<file path="src/rtl/mc_control_fsm.sv">
// Multicycle MIPS main controller: sequences fetch/decode/execute/memory/writeback
// and drives every datapath enable and mux select from the state and latched opcode.
module mc_control_fsm (
  input  logic       clk,
  input  logic       rst,
  input  logic [5:0] op,
  input  logic       mem_ready,
  output logic       PCWrite,
  output logic       PCWriteCond,
  output logic       IorD,
  output logic       MemRead,
  output logic       MemWrite,
  output logic       IRWrite,
  output logic       MemtoReg,
  output logic       RegDst,
  output logic       RegWrite,
  output logic       ALUSrcA,
  output logic [1:0] ALUSrcB,
  output logic [1:0] ALUOp,
  output logic [1:0] PCSource,
  output logic       ExtendSign,
  output logic       illegal_op,
  output logic [3:0] state_dbg
);

  typedef enum logic [3:0] {
    S_FETCH  = 4'd0,
    S_DECODE = 4'd1,
    S_MEMADR = 4'd2,
    S_MEMRD  = 4'd3,
    S_MEMWB  = 4'd4,
    S_MEMWR  = 4'd5,
    S_EXEC   = 4'd6,
    S_ALUWB  = 4'd7,
    S_BRANCH = 4'd8,
    S_JUMP   = 4'd9,
    S_IEXEC  = 4'd10,
    S_IWB    = 4'd11
  } state_t;

  localparam logic [5:0] OP_R    = 6'b000000;
  localparam logic [5:0] OP_LW   = 6'b100011;
  localparam logic [5:0] OP_SW   = 6'b101011;
  localparam logic [5:0] OP_BEQ  = 6'b000100;
  localparam logic [5:0] OP_J    = 6'b000010;
  localparam logic [5:0] OP_ADDI = 6'b001000;
  localparam logic [5:0] OP_ANDI = 6'b001100;
  localparam logic [5:0] OP_ORI  = 6'b001101;

  state_t     state_reg, state_next;
  logic [5:0] op_q_reg;
  logic       imm_logic;

  always_ff @(posedge clk or posedge rst) begin
    if (rst) begin
      state_reg <= S_FETCH;
      op_q_reg  <= '0;
    end else begin
      state_reg <= state_next;
      if (state_reg == S_DECODE)
        op_q_reg <= op;
    end
  end

  assign imm_logic = (op_q_reg == OP_ANDI) || (op_q_reg == OP_ORI);
  assign state_dbg = state_reg;

  // Outputs are forced to their idle values while rst is held, even though the
  // state register already reads FETCH, so no strobe leaks out during reset.
  always_comb begin
    state_next  = S_FETCH;
    PCWrite     = 1'b0;
    PCWriteCond = 1'b0;
    IorD        = 1'b0;
    MemRead     = 1'b0;
    MemWrite    = 1'b0;
    IRWrite     = 1'b0;
    MemtoReg    = 1'b0;
    RegDst      = 1'b0;
    RegWrite    = 1'b0;
    ALUSrcA     = 1'b0;
    ALUSrcB     = 2'b00;
    ALUOp       = 2'b00;
    PCSource    = 2'b00;
    ExtendSign  = 1'b1;
    illegal_op  = 1'b0;
    if (!rst) begin
      case (state_reg)
        S_FETCH: begin
          MemRead = 1'b1;
          ALUSrcB = 2'b01;
          IRWrite = mem_ready;
          PCWrite = mem_ready;
          state_next = mem_ready ? S_DECODE : S_FETCH;
        end
        S_DECODE: begin
          ALUSrcB = 2'b11;
          case (op)
            OP_LW, OP_SW:              state_next = S_MEMADR;
            OP_R:                      state_next = S_EXEC;
            OP_BEQ:                    state_next = S_BRANCH;
            OP_J:                      state_next = S_JUMP;
            OP_ADDI, OP_ANDI, OP_ORI:  state_next = S_IEXEC;
            default: begin
              state_next = S_FETCH;
              illegal_op = 1'b1;
            end
          endcase
        end
        S_MEMADR: begin
          ALUSrcA = 1'b1;
          ALUSrcB = 2'b10;
          state_next = (op_q_reg == OP_SW) ? S_MEMWR : S_MEMRD;
        end
        S_MEMRD: begin
          MemRead = 1'b1;
          IorD    = 1'b1;
          state_next = mem_ready ? S_MEMWB : S_MEMRD;
        end
        S_MEMWB: begin
          RegWrite = 1'b1;
          MemtoReg = 1'b1;
        end
        S_MEMWR: begin
          MemWrite = 1'b1;
          IorD     = 1'b1;
          state_next = mem_ready ? S_FETCH : S_MEMWR;
        end
        S_EXEC: begin
          ALUSrcA = 1'b1;
          ALUOp   = 2'b10;
          state_next = S_ALUWB;
        end
        S_ALUWB: begin
          RegWrite = 1'b1;
          RegDst   = 1'b1;
        end
        S_BRANCH: begin
          ALUSrcA     = 1'b1;
          ALUOp       = 2'b01;
          PCWriteCond = 1'b1;
          PCSource    = 2'b01;
        end
        S_JUMP: begin
          PCWrite  = 1'b1;
          PCSource = 2'b10;
        end
        S_IEXEC: begin
          ALUSrcA    = 1'b1;
          ALUSrcB    = 2'b10;
          ALUOp      = imm_logic ? 2'b11 : 2'b00;
          ExtendSign = !imm_logic;
          state_next = S_IWB;
        end
        S_IWB: begin
          RegWrite   = 1'b1;
          ExtendSign = !imm_logic;
        end
        default: state_next = S_FETCH;
      endcase
    end
  end

endmodule

</file>
<file path="config.mk">
export PLATFORM = ihp-sg13g2
export DESIGN_NAME = mc_control_fsm
export DESIGN_NICKNAME = d
export VERILOG_FILES = /design/src/rtl/mc_control_fsm.sv
export SDC_FILE = /design/constraint.sdc
export NUM_CORES = 1
export LEC_CHECK = 0
export BUFFER_PORTS_ARGS = -buffer_cell sg13g2_buf_1
export CELL_PAD_IN_SITES_DETAIL_PLACEMENT = 1
export CELL_PAD_IN_SITES_GLOBAL_PLACEMENT = 1
export CORE_UTILIZATION = 36
export CTS_BUF_LIST = sg13g2_buf_4
export CTS_CLUSTER_SIZE = 5
export DETAILED_ROUTE_END_ITERATION = 6
export PLACE_DENSITY_LB_ADDON = 0.1
export SLEW_MARGIN = 20
export SYNTH_ARGS = -nofsm -noshare
export SYNTH_HDL_FRONTEND = slang
export SYNTH_SLANG_ARGS = --single-unit
</file>
<file path="constraint.sdc">
create_clock -name clk -period 1 [get_ports clk]
set_clock_uncertainty 0.15 [all_clocks]
set_input_delay 0.15 -clock clk [delete_from_list [all_inputs] [get_ports clk]]
set_output_delay 0.15 -clock clk [all_outputs]
set_load 0.02 [all_outputs]
</file>
<file path="ihp-sg13g2_excerpts/config.mk">
# From ihp-sg13g2/config.mk (excerpt)
# A value set with ?= is a default, which the design's own settings replace.
export DONT_USE_CELLS += \
sg13g2_lgcp_1 \
sg13g2_sighold \
sg13g2_slgcp_1 \
sg13g2_dfrbp_2
export CORE_MARGIN ?= 17.5
export PLACE_DENSITY ?= 0.65
export MIN_ROUTING_LAYER    ?= Metal2
export MAX_ROUTING_LAYER    ?= Metal5
</file>
<file path="ihp-sg13g2_excerpts/tech.lef">
# From ihp-sg13g2/lef/sg13g2_tech.lef (excerpt)
LAYER Metal2
  TYPE ROUTING ;
  DIRECTION VERTICAL ;
  PITCH 0.48 ;
  WIDTH 0.20 ;
END Metal2
LAYER Metal3
  TYPE ROUTING ;
  DIRECTION HORIZONTAL ;
  PITCH 0.42 ;
  WIDTH 0.20 ;
END Metal3
LAYER Metal4
  TYPE ROUTING ;
  DIRECTION VERTICAL ;
  PITCH 0.48 ;
  WIDTH 0.20 ;
END Metal4
LAYER Metal5
  TYPE ROUTING ;
  DIRECTION HORIZONTAL ;
  PITCH 0.42 ;
  WIDTH 0.20 ;
END Metal5
# From ihp-sg13g2/lef/sg13g2_stdcell.lef (excerpt)
SITE CoreSite
  CLASS CORE ;
  SIZE 0.48 BY 3.78 ;
END CoreSite
</file>
<file path="ihp-sg13g2_excerpts/setRC.tcl">
# From ihp-sg13g2/setRC.tcl (excerpt)
# Resistance in kohm and capacitance in pF, per um of wire. Final timing uses extracted values instead.
set_layer_rc -layer Metal2 -resistance 2.53519E-03 -capacitance 1.69121E-04
set_layer_rc -layer Metal3 -resistance 1.54329E-03 -capacitance 1.82832E-04
set_layer_rc -layer Metal4 -resistance 6.31424E-04 -capacitance 1.66454E-04
set_layer_rc -layer Metal5 -resistance 6.84051E-04 -capacitance 8.57431E-05
set_wire_rc -signal -resistance 2.07259E-03 -capacitance 1.73072E-04
set_wire_rc -clock -resistance 2.48603E-03 -capacitance 1.44812E-04
</file>
<file path="ihp-sg13g2_excerpts/cells.lib">
/* An excerpt, not the whole library; the values are those that the flow read. It holds, for a
   selection of cell families, the type with the most instances after synthesis of the first run.
   Some cells of the worst setup path after synthesis of the first run are included. Delay tables
   are given for some arcs of that path. Further tables are examples, with their first few index
   points only. Everything else is left out. */
/* ihp-sg13g2/lib/sg13g2_stdcell_typ_1p20V_25C.lib */
library (sg13g2_stdcell_typ_1p20V_25C) {
  delay_model : table_lookup;
  capacitive_load_unit (1,pf);
  leakage_power_unit : "1pW";
  time_unit : "1ns";
  voltage_unit : "1V";
  input_threshold_pct_fall : 50;
  input_threshold_pct_rise : 50;
  nom_temperature : 25;
  nom_voltage : 1.2;
  output_threshold_pct_fall : 50;
  output_threshold_pct_rise : 50;
  slew_lower_threshold_pct_fall : 20;
  slew_lower_threshold_pct_rise : 20;
  slew_upper_threshold_pct_fall : 80;
  slew_upper_threshold_pct_rise : 80;
  operating_conditions (sg13g2_stdcell_typ_1p20V_25C) {
    process : 1;
    temperature : 25;
    voltage : 1.2;
  }
  lu_table_template (TIMING_DELAY_7x7ds1) {
    variable_1 : input_net_transition;
    variable_2 : total_output_net_capacitance;
  }
  power_lut_template (passive_POWER_7x1ds1) {
    variable_1 : input_transition_time;
  }
  cell (sg13g2_a21oi_1) {
    area : 9.072;
    cell_leakage_power : 114.477;
    pin (Y) {
      direction : "output";
      function : "!((A1*A2)+B1)";
      max_capacitance : 0.3;
    }
    pin (A1) {
      direction : "input";
      capacitance : 0.00301392;
    }
    pin (A2) {
      direction : "input";
      capacitance : 0.00304949;
    }
    pin (B1) {
      direction : "input";
      capacitance : 0.00287829;
    }
  }
  cell (sg13g2_buf_1) {
    area : 7.2576;
    pin (X) {
      direction : "output";
      function : "A";
      max_capacitance : 0.3;
      timing () {
        related_pin : "A";
        timing_sense : positive_unate;
        timing_type : combinational;
        cell_rise (TIMING_DELAY_7x7ds1) {
          index_1 ("0.0186, 0.0966, 0.174, 0.3294, 0.6408, 1.263, 2.5074");
          index_2 ("0.001, 0.0234, 0.039, 0.0648, 0.108, 0.18, 0.3");
          values ( \
            "0.0497009, 0.115315, 0.158891, 0.230819, 0.350969, 0.551218, 0.884669", \
            "0.0829743, 0.149228, 0.192875, 0.26469, 0.385024, 0.585176, 0.91895", \
            "0.103788, 0.170779, 0.214343, 0.286279, 0.406452, 0.606907, 0.940268", \
            "0.132908, 0.202704, 0.246186, 0.317797, 0.437829, 0.63809, 0.971759", \
            "0.172056, 0.249008, 0.292117, 0.363637, 0.483223, 0.683356, 1.01661", \
            "0.224761, 0.315172, 0.358203, 0.429152, 0.5489, 0.747993, 1.08054", \
            "0.295565, 0.406667, 0.45348, 0.525325, 0.64542, 0.845755, 1.1786" \
          );
        }
      }
    }
    pin (A) {
      direction : "input";
      capacitance : 0.00226339;
    }
  }
  cell (sg13g2_dfrbpq_1) {
    area : 48.9888;
    cell_leakage_power : 510.516;
    pin (Q) {
      direction : "output";
      function : "IQ";
      max_capacitance : 0.3;
      timing () {
        related_pin : "CLK";
        timing_sense : non_unate;
        timing_type : rising_edge;
        cell_fall (TIMING_DELAY_7x7ds1) {
          index_1 ("0.0186, 0.0966, 0.174, 0.3294, 0.6408, 1.263, 2.5074");
          index_2 ("0.001, 0.0234, 0.039, 0.0648, 0.108, 0.18, 0.3");
          values ( \
            "0.154285, 0.209118, 0.243731, 0.300859, 0.396453, 0.555453, 0.820278", \
            "0.191894, 0.246853, 0.281603, 0.338701, 0.434144, 0.593605, 0.857955", \
            "0.217177, 0.272107, 0.306819, 0.363899, 0.459339, 0.618299, 0.883161", \
            "0.253708, 0.308658, 0.343414, 0.400468, 0.495945, 0.654813, 0.919667", \
            "0.304544, 0.359502, 0.394272, 0.451322, 0.546755, 0.705678, 0.97054", \
            "0.373717, 0.428682, 0.463415, 0.520528, 0.615938, 0.774976, 1.03977", \
            "0.460282, 0.51517, 0.549932, 0.607023, 0.702482, 0.861511, 1.12629" \
          );
        }
      }
    }
    pin (CLK) {
      direction : "input";
      capacitance : 0.00276968;
      internal_power () {
        rise_power (passive_POWER_7x1ds1) {
          index_1 ("0.0186, 0.0966, 0.174");
          values ( \
            "0.0110468, 0.0106605, 0.0106869" \
          );
        }
      }
    }
    pin (D) {
      direction : "input";
      capacitance : 0.00141962;
    }
    pin (RESET_B) {
      direction : "input";
      capacitance : 0.00508666;
    }
    ff (IQ,IQN) {
      clear : "RESET_B'";
      clocked_on : "CLK";
      next_state : "D";
    }
  }
  cell (sg13g2_nor3_1) {
    area : 9.072;
    cell_leakage_power : 95.0841;
    pin (Y) {
      direction : "output";
      function : "!(A+B+C)";
      max_capacitance : 0.3;
      timing () {
        related_pin : "A";
        timing_sense : negative_unate;
        timing_type : combinational;
        cell_rise (TIMING_DELAY_7x7ds1) {
          index_1 ("0.0186, 0.0966, 0.174, 0.3294, 0.6408, 1.263, 2.5074");
          index_2 ("0.001, 0.0234, 0.039, 0.0648, 0.108, 0.18, 0.3");
          values ( \
            "0.0767666, 0.275602, 0.412142, 0.637529, 1.01487, 1.64369, 2.69153", \
            "0.10234, 0.302984, 0.439952, 0.666129, 1.04405, 1.67329, 2.72087", \
            "0.117871, 0.324683, 0.461865, 0.68812, 1.06613, 1.6956, 2.74491", \
            "0.138629, 0.36402, 0.503558, 0.730314, 1.10864, 1.73853, 2.78774", \
            "0.162883, 0.429912, 0.579687, 0.813857, 1.19485, 1.82446, 2.87327", \
            "0.189889, 0.530382, 0.701577, 0.958264, 1.3575, 1.99605, 3.04455", \
            "0.23146, 0.67351, 0.885641, 1.18532, 1.63072, 2.31122, 3.38852" \
          );
        }
      }
    }
    pin (A) {
      direction : "input";
      capacitance : 0.00301098;
    }
    pin (B) {
      direction : "input";
      capacitance : 0.00302226;
    }
    pin (C) {
      direction : "input";
      capacitance : 0.00289876;
    }
  }
}
</file>
; The excerpt's cells in the synthesized netlist of the first run
[synth_cell_usage]
columns = cell_type, n, area_um2
row1 = nor3_1, 15, 136.1
row2 = a21oi_1, 12, 108.9
row3 = dfrbpq_1, 10, 489.9
row4 = buf_1, 5, 36.3
row5 = types not in the excerpt (23), 70, 729.2
row6 = total, 112, 1500.4

; Cell delays on the worst setup path before layout of the first run
; No wires, ideal clock.
[synth_launch]
path_type = flip-flop to output port
launch_clock_arrival_ns = 0.0000
[synth_arcs]
columns = cell_type, pins, edge_in_out, in_slew_ns, load_pF, cell_delay_ns, t_out_ns
row1 = dfrbpq_1, CLK->Q, rise->fall, 0.0000, 0.0284, 0.2112, 0.2112
row2 = buf_8, A->X, fall->fall, 0.0936, 0.0242, 0.1071, 0.3183
row3 = buf_1, A->X, fall->fall, 0.0271, 0.0321, 0.1310, 0.4493
row4 = nor3_1, A->Y, fall->rise, 0.1056, 0.0223, 0.2956, 0.7449
row5 = buf_1, A->X, rise->rise, 0.3107, 0.0200, 0.1883, 0.9332
[synth_capture]
arrival_time_ns = 0.9332
required_ns = 0.7000
path_slack_ns = -0.2332

==> impl_metrics.ini, run 1 <==
[status]
status = finished, violations left
violations = negative setup slack

[sta]
slew_headroom_pct = 90.82
finalHoldViolations = 0
period_needed_ns = 1.378
finalMaxSlewViolations = 0
rsz0062_at_grt = yes
worst_pin_slew_ns = 0.2301
holdWs_ns = 0.1744
drv_fanout = 0
period_share_pct = 137.8
setup_slack_ns = -0.3783
setup_viol = 28
clock.fmax_mhz = 725.5

[synth]
synthSimpleGateAreaFrac_pct = 39.67
synth_comb_area_leader = simple AND/OR/NAND/NOR gates
syn-num-nets = 121
muxShareOfSynthArea_pct = 7.256
yosysSeqAreaShare_pct = 32.65
synthTopCellsByArea = dfrbpq_1, nor3_1, a21oi_1
synth-xor-area-share_pct = 0.9674
synth.largest_area_cell = dfrbpq_1
netlist_instances = 112
syn-cell-area_mm2 = 0.001501
syn_area_per_cell_um2 = 13.40
synth.distinct_cells = 27
ys_seq_elements = 10
synth_ff_type = dfrbpq_1
yosysTopAreaCellShare_pct = 32.65
yosysWarnings = 1
synth-compound-area-share_pct = 13.41

[setup_path]
crit_type = reg2out
crit_family = simple AND/OR/NAND/NOR gates
reg2reg_from = state_dbg[3]
critPathMaxStageDelay_ns = 0.20
r2r-end = state_dbg[1]
cp.arrival_ns = 1.08
crit_slowest_cell = dfrbpq_1
worstSetupStartpointType = flop
rrSetupSlack_ns = -0.28
crit_path_frequent_cell = buf_2
cp_max_fo = 3
required_ns = 0.70
cp_cell_sequence = inv_1 -> nand2_1 -> nor4_2 -> buf_2 -> nor2_2 -> nor3_2 -> buf_2
reg2reg_depth = 9
critical_path_buf_inv_count = 3
worstSetupEndpointType = output pin

[route]
dr.first_iter.drc_count = 146
drc_errors = 0
wl_per_cell_um = 36.76
drt_pre_antenna_iters = 4
vias = 1523
finalWirelength_mm = 8.050
antenna_left = 0
viasPerCell = 6.954

[final_layout]
largest_reg_flops = 6
nets = 229
drive_gt1_share_pct = 38.36
syn_to_final_growth_pct = 88.51
antenna_cells = 0
final.fill_count = 265

[placement]
dp.final_hpwl_mm = 4.013
gp_congestion = 0.4754
pre_cts_slack_ns = -0.1540
place.port_buffers = 30

[min_path]
hold_end = op_q_reg[5]
min-delay-start = op[5]
hold_depth = 3
min_path_type = in2reg

[floorplan]
coreArea_mm2 = 0.003861
boundaryPins = 31
taps = 0
chipWidth_um = 99.56
initial_core_util_pct = 38.86
die_h_um = 99.56
dieArea_mm2 = 0.009912
rows = 16

[pwr]
p_seq_share_pct = 53.3
peakVddDrop_uv = 3496
switching_share_pct = 27.26
p_per_area_mw_per_mm2 = 425.8
power_mw = 1.204
share_comb_of_total_power_pct = 27.8
p_leak_nw = 61.98
internal-power_mw = 0.8760
switchingPower_mw = 0.3284
clockPowerShare_pct = 18.8

[clocking]
holdBufCountCts = 0
cts-htree-levels = 1
root_buffer = buf_4
cts_tree = built
insertion_delay_ns = 0.18
clock_sinks = 10
clk_pin_slew_ns = 0.06
cts.path.max_buffers = 2
numCtsBuffers = 3

[run]
max_cap_violations = 0

[global_routing]
grt_first_pass_wirelength_mm = 10.28
track_usage_pct = 10.04
grt_max_degree = 9
grt_antenna_before_repair = 0
grt_pass1_vias = 1349
overflow = 0
==> metal layers <==
layer	share of wire [%]	track usage (%)	wire (um)
Metal3	36	12.74	2936
Metal5	0.037	0	3
Metal2	47	27.68	3744
Metal4	17	1.869	1366
==> cell type report <==
| type | instances | area (um^2) | share of cell area (%) |
|---|---|---|---|
| Timing Repair Buffer | 110 | 1147 | 40.54 |
| Sequential cell | 10 | 499.0 | 17.64 |
| Multi-Input combinational cell | 91 | 1112 | 39.32 |
| Inverter | 4 | 21.77 | 0.7697 |
| Clock inverter | 1 | 5.443 | 0.1924 |
| Clock buffer | 3 | 43.55 | 1.539 |
==> cell families after synthesis <==
kind of cell | Yosys count
and+or+nand+nor | 63
xor gates and xnor gates | 1
muxes | 6
AOI/OAI and AO/OA | 21
buffers and inverters | 11
DFF | 10
==> cells in the final DEF (no fill, tap or decap), drive strengths merged, types with 4 or more instances in the layout <==
master,instances
a21oi,12
a22oi,4
buf,113
dfrbpq,10
inv,5
mux2,6
nand2,7
nand2b,9
nor2,8
nor2b,6
nor3,15
nor4,6
o21ai,4
==> what timing repair did <==
action                                  4_1_cts  5_1_grt
endpoints found under the hold margin         0        0
pin swaps                                    23       16
endpoints found under the setup margin       29       29
resized for setup                            58       16
setup buffers                                14       17
==> synth_stat cells, drive strengths merged (3+ instances only) <==
cell and number:
a21oi 12, a22oi 4, and2 3, buf 7, dfrbpq 10, inv 4, mux2 6, nand2 7
nand2b 9, nand3 3, nor2 8, nor2b 6, nor3 15, nor4 6, o21ai 4, or2 3
==> how the worst max path moves through the flow <==
| stage | cells past startpoint | startpoint | end | slack [ns] |
|---|---|---|---|---|
| after global routing | 7 | op_q_reg[1] | ALUOp[1] | -0.44 |
| after floorplan | 6 | state_dbg[1] | state_dbg[0] | -0.08 |
| after global placement | 6 | state_dbg[2] | state_dbg[1] | -0.11 |
| final | 7 | op_q_reg[1] | ALUOp[1] | -0.38 |
| after CTS | 5 | state_dbg[2] | ALUOp[0] | -0.29 |
| after detailed placement | 6 | state_dbg[3] | state_dbg[1] | -0.15 |
==> tightest hold or removal path: cells and delay by family <==
family / cells / cell delay, ns
buffers and inverters: 2 / 0.18
multiplexers: 1 / 0.14
==> power groups by stage <==
stage                     combinational, mW  sequential [mW]  clock (mW)
after floorplan                       0.123            0.630           0
after global placement                0.221            0.632           0
after detailed placement              0.230            0.635           0
after CTS                             0.273            0.632       0.202
after global routing                  0.352            0.649       0.241
final                                 0.335            0.642       0.227
==> per-stage QoR <==
| stage | util [%] | setup TNS, ns | area, um^2 | instances |
|---|---|---|---|---|
| 2_1_floorplan | - | -0.4744 | 1624 | 112 |
| 3_3_place_gp | 56.49 | -0.9414 | 2181 | 187 |
| 3_5_place_dp | 56.49 | -1.754 | 2181 | 187 |
| 4_1_cts | 68.28 | -4.476 | 2636 | 204 |
| 5_1_grt | 73.26 | -7.464 | 2829 | 219 |
| 6_report | 73.26 | -6.010 | 2829 | 219 |
(Power assumes the default switching activity.)
==> inputs of run 2 (changes only) <==
==> constraint.sdc (replaced) <==
create_clock -name clk -period 1.2 [get_ports clk]
set_clock_uncertainty 0.15 [all_clocks]
set_input_delay 0.18 -clock clk [delete_from_list [all_inputs] [get_ports clk]]
set_output_delay 0.18 -clock clk [all_outputs]
set_load 0.02 [all_outputs]
==> impl_metrics.ini, run 2 (synthesis results as in run 1) <==
[final_layout]
final_cell_mix = buf_1, buf_2, a21oi_1, nor3_2, nor3_1
antenna_cells = 0
final_common_cell = buf_1
largest_reg_flops = 6
syn_to_final_growth_pct = 60.82
final.fill_count = 279
drive_gt1_share_pct = 40.32
stdcell_area_mm2 = 0.002413
nets = 197

[sta]
finalMaxSlewViolations = 0
setup_viol = 16
tns_ns = -0.4846
finalHoldViolations = 0
period_share_pct = 106.2
clock.fmax_mhz = 784.4
rsz0062_at_grt = yes
worst_pin_slew_ns = 0.2862
period_needed_ns = 1.275
drv_fanout = 0
slew_headroom_pct = 88.59
setup_slack_ns = -0.07480

[floorplan]
initial_core_util_pct = 38.86
dieArea_mm2 = 0.009912
die_h_um = 99.56
boundaryPins = 31
rows = 16
taps = 0
chipWidth_um = 99.56
coreArea_mm2 = 0.003861

[setup_path]
r2r-end = state_dbg[2]
cp.arrival_ns = 0.94
cp-startpoint = state_dbg[2]
worstSetupEndpointType = output pin
critPathMaxStageDelay_ns = 0.19
crit_path_frequent_cell = buf_2
crit_family = buffers and inverters
cp_max_fo = 6
required_ns = 0.87
worstSetupStartpointType = flop
cp-endpoint = illegal_op
rrSetupSlack_ns = -0.06
reg2reg_from = state_dbg[2]
crit_cells = 6
crit_slowest_cell = dfrbpq_1
cp_cell_sequence = buf_4 -> nor2_2 -> buf_2 -> nand2_2 -> nor4_2 -> buf_2
crit_type = reg2out
critical_path_buf_inv_count = 3
reg2reg_depth = 8

[placement]
dp.final_hpwl_mm = 3.313
place.port_buffers = 30
dpl_cell_area_mm2 = 0.001900
gp_congestion = 0.4887

[pwr]
peakVddDrop_uv = 1563
p_per_area_mw_per_mm2 = 369.3
p_leak_nw = 86.18

[route]
wl_per_cell_um = 25.52
drc_errors = 0
drt_pre_antenna_iters = 4
dr.first_iter.drc_count = 67
antenna_left = 0
finalWirelength_mm = 4.746
vias = 1086
viasPerCell = 5.839

[clocking]
clk_pin_slew_ns = 0.04
cts_tree = built
numCtsBuffers = 3
clock_sinks = 10
cts-htree-levels = 1
root_buffer = buf_4
cts.path.max_buffers = 2
insertion_delay_ns = 0.17
holdBufCountCts = 0

[status]
status = finished, violations left
violations = negative setup slack

[min_path]
min_path_type = in2reg

[run]
max_cap_violations = 0

[global_routing]
grt_pass1_vias = 1097
track_usage_pct = 6.640
grt_first_pass_wirelength_mm = 7.142
overflow = 0
grt_max_degree = 9
grt_antenna_before_repair = 0
[run 2: cell types whose count changed in the layout (fill, tap and decap cells not counted), sizes merged]
cell and change:
inv -1, buf -32
[run 2: worst min path at each step]
stage,start,to,slack [ns],cells after the start
after global routing,op[5],op_q_reg[5],0.11,2
after global placement,op_q_reg[4],op_q_reg[4],0.16,1
final,op[5],op_q_reg[5],0.10,2
after CTS,op[4],op_q_reg[4],0.11,2
after detailed placement,op_q_reg[4],op_q_reg[4],0.16,1
after floorplan,op_q_reg[4],op_q_reg[4],0.15,1
[run 2: cell type report]
cell class                      count  area (um^2)  share of cell area (%)
Clock buffer                        3        43.55                   1.805
Inverter                            4        23.59                  0.9774
Multi-Input combinational cell     91         1076                   44.59
Sequential cell                    10        499.0                   20.68
Timing Repair Buffer               78        771.1                   31.95
[run 2: repair_timing]
item                       CTS  global route
pin swaps                    8            12
hold endpoints to repair     0             0
setup endpoints to repair   18            22
resized for setup           45            26
setup buffers               20             3
[run 2: metal layers]
layer	global-route usage, %	vias to the layer above	routed length [um]
Metal1	-	554	-
Metal2	18.74	512	2785
Metal3	9.042	20	1873
Metal4	0	0	87
Metal5	0	-	0
[run 2: power breakdown]
part | internal [mW] | switching [mW]
combinational | 0.0958 | 0.0975
sequential | 0.509 | 0.0245
clock | 0.0917 | 0.0727
total | 0.696 | 0.195
[run 2: per-stage QoR]
step           worst slack (ns)  power, mW  instances  hold slack [ns]  utilization, %
2_1_floorplan          0.003738     0.6190        112           0.1470               -
3_3_place_gp           0.004537     0.6708        163           0.1571           49.20
3_5_place_dp           -0.01895     0.6779        163           0.1615           49.20
4_1_cts                -0.05732     0.8722        185           0.1051           58.36
5_1_grt                 -0.1342     0.9268        186           0.1088           62.50
6_report               -0.07480     0.8911        186           0.1024           62.50
==> inputs of run 3 (changes only) <==
--- a/config.mk
+++ b/config.mk
@@ -5,10 +5,11 @@
 export SDC_FILE = /design/constraint.sdc
 export NUM_CORES = 1
 export LEC_CHECK = 0
+export ABC_AREA = 1
 export BUFFER_PORTS_ARGS = -buffer_cell sg13g2_buf_1
 export CELL_PAD_IN_SITES_DETAIL_PLACEMENT = 1
 export CELL_PAD_IN_SITES_GLOBAL_PLACEMENT = 1
-export CORE_UTILIZATION = 36
+export CORE_UTILIZATION = 38
 export CTS_BUF_LIST = sg13g2_buf_4
 export CTS_CLUSTER_SIZE = 5
 export DETAILED_ROUTE_END_ITERATION = 6
==> constraint.sdc (replaced) <==
create_clock -name clk -period 1.26 [get_ports clk]
set_clock_uncertainty 0.15 [all_clocks]
set_input_delay 0.189 -clock clk [delete_from_list [all_inputs] [get_ports clk]]
set_output_delay 0.189 -clock clk [all_outputs]
set_load 0.02 [all_outputs]
==> impl_metrics.ini, run 3 <==
[placement]
gp_congestion = 0.4921
dp.cells = 164
dp.final_hpwl_mm = 3.332
place.port_buffers = 30

[clocking]
root_buffer = buf_4
cts.path.max_buffers = 2
numCtsBuffers = 3
cts-htree-levels = 1
insertion_delay_ns = 0.17
clk_pin_slew_ns = 0.04
cts_tree = built
clock_sinks = 10

[global_routing]
overflow = 0
grt_pass1_vias = 1055
grt_first_pass_wirelength_mm = 6.660
track_usage_pct = 6.460
grt_max_degree = 9
grt_antenna_before_repair = 0

[floorplan]
boundaryPins = 31
rows = 16
die_h_um = 97.31
initial_core_util_pct = 39.39
chipWidth_um = 97.31
taps = 0
dieArea_mm2 = 0.009468
coreArea_mm2 = 0.003745

[pwr]
clockPowerShare_pct = 18.5
peakVddDrop_uv = 6363
switchingPower_mw = 0.1982
p_seq_share_pct = 59.8
switching_share_pct = 23.18
share_comb_of_total_power_pct = 21.7
internal-power_mw = 0.6568
p_per_area_mw_per_mm2 = 378.8
p_leak_nw = 84.91

[final_layout]
multi_input_area_um2 = 948.9
largest_reg_flops = 6
final.fill_count = 290
syn_to_final_growth_pct = 53.01
final_common_cell = buf_1
drive_gt1_share_pct = 39.58
antenna_cells = 0
seq_area_um2 = 497.1
nets = 203
final_cell_mix = buf_1, nor2_2, nand2_1, buf_2, inv_1
instances_no_fill = 192

[synth]
syn-cell-area_mm2 = 0.001475
synth_ff_type = dfrbpq_1
ys_seq_elements = 10
yosys-top-cells-count = nand2_1, nor2_1, inv_1, dfrbpq_1
yosysMostFrequentCell = nand2_1
synthTopCellsByArea = dfrbpq_1, nand2_1, nor2_1
syn_area_per_cell_um2 = 11.99
yosysWarnings = 1
netlist_instances = 123
yosysTopAreaCellShare_pct = 33.21
synth.largest_area_cell = dfrbpq_1
yosysSeqAreaShare_pct = 33.21
synth.distinct_cells = 24
syn-num-nets = 132

[route]
viasPerCell = 5.526
drt_pre_antenna_iters = 4
drc_errors = 0
finalWirelength_mm = 4.913
vias = 1061
dr.first_iter.drc_count = 94
wl_per_cell_um = 25.59
antenna_left = 0

[setup_path]
worstSetupEndpointType = output pin
crit_type = reg2out
required_ns = 0.92
cp.arrival_ns = 0.97
cp_max_fo = 5
rrSetupSlack_ns = -0.01
worstSetupStartpointType = flop

[sta]
slew_headroom_pct = 90.78
setup_viol = 8
setup_slack_ns = -0.04621
worst_pin_slew_ns = 0.2311
finalHoldViolations = 0
clock.fmax_mhz = 765.6
period_needed_ns = 1.306
period_share_pct = 103.7
holdWs_ns = 0.09091
drv_fanout = 0
rsz0062_at_grt = yes
finalMaxSlewViolations = 0

[status]
violations = negative setup slack
status = finished, violations left

[run]
max_cap_violations = 0

[min_path]
min_path_type = in2reg
-- run 3: cell count changes after synthesis, sizes merged, moves of 5 or more --
cell / before / now
nor2: 8 / 27
nor3: 15 / 9
inv: 4 / 19
nor4: 6 / 1
nand2: 7 / 24
a21oi: 12 / 6
nand2b: 9 / 3
nand3: 3 / 9
nor2b: 6 / 1
-- run 3: area by class of cell --
type	instances	area share, %
clock buffers	3	1.929
flip-flops and latches	10	22.03
repair buffers	69	28.70
inverters	19	5.305
multi-input cells	91	42.04
-- run 3: worst max-delay path, cell delays in order (launching register included) --
cell and delay [ns]:
dfrbpq_2 0.22, inv_1 0.07, nor2_2 0.11, inv_1 0.09, nor3_2 0.10, a21oi_2 0.05
nor2_2 0.07, buf_8 0.09
-- run 3: repair_timing --
action | 4_1_cts | 5_1_grt
gates resized for setup | 22 | 36
hold buffers | 0 | 0
pin swaps | 9 | 15
setup buffers | 13 | 12
hold endpoints to repair | 0 | 0
endpoints found under the setup margin | 10 | 21
-- run 3: final timing paths --
path | cells after the start | to | start
setup / recovery | 7 | RegWrite | state_dbg[2]
hold / removal | 3 | op_q_reg[2] | op[2]
setup reg to reg | 11 | state_dbg[1] | state_dbg[2]
hold reg to reg | 2 | op_q_reg[0] | op_q_reg[0]
max in group asynchronous | 3 | op_q_reg[0] | rst
min in group asynchronous | 3 | state_dbg[1] | rst
-- run 3: per-layer routing --
metal / share of wire (%) / wire length, um / vias up / GRT usage (%)
Metal1: - / - / 534 / -
Metal2: 57 / 2786 / 504 / 17.20
Metal3: 41 / 2024 / 23 / 9.645
Metal4: 2.1 / 102 / 0 / 0
Metal5: 0 / 0 / - / 0
-- run 3: logic make-up (layout without fill, tap and decap cells) --
group | after synthesis | count (layout) | share of synthesized area [%]
AOI/OAI and AO/OA | 10 | 10 | 6.765
buffers and inverters | 22 | 91 | 11.56
muxes | 3 | 3 | 4.059
DFF | 10 | 10 | 33.21
xor gates and xnor gates | 1 | 1 | 0.9840
and+or+nand+nor | 77 | 77 | 43.42
-- run 3: metrics by stage --
step | power (mW) | cell area (um^2) | setup TNS, ns | worst slack (ns) | utilization (%)
4_1_cts | 0.8069 | 1978 | -0.1039 | -0.03629 | 52.81
5_1_grt | 0.8915 | 2257 | -1.513 | -0.1330 | 60.27
3_5_place_dp | 0.6456 | 1771 | 0 | 0.03596 | 47.29
2_1_floorplan | 0.5996 | 1490 | 0 | 0.04950 | -
3_3_place_gp | 0.6411 | 1771 | 0 | 0.04826 | 47.29
6_report | 0.8551 | 2257 | -0.1917 | -0.04621 | 60.27
-- run 3: power by group through the flow --
| stage | Sequential (mW) | Combinational [mW] | Clock (mW) |
|---|---|---|---|
| finish | 0.511 | 0.186 | 0.158 |
| global route | 0.516 | 0.202 | 0.174 |
| CTS | 0.505 | 0.147 | 0.155 |
| detailed placement | 0.508 | 0.137 | 0 |
| global placement | 0.507 | 0.134 | 0 |
| floorplan | 0.504 | 0.0958 | 0 |
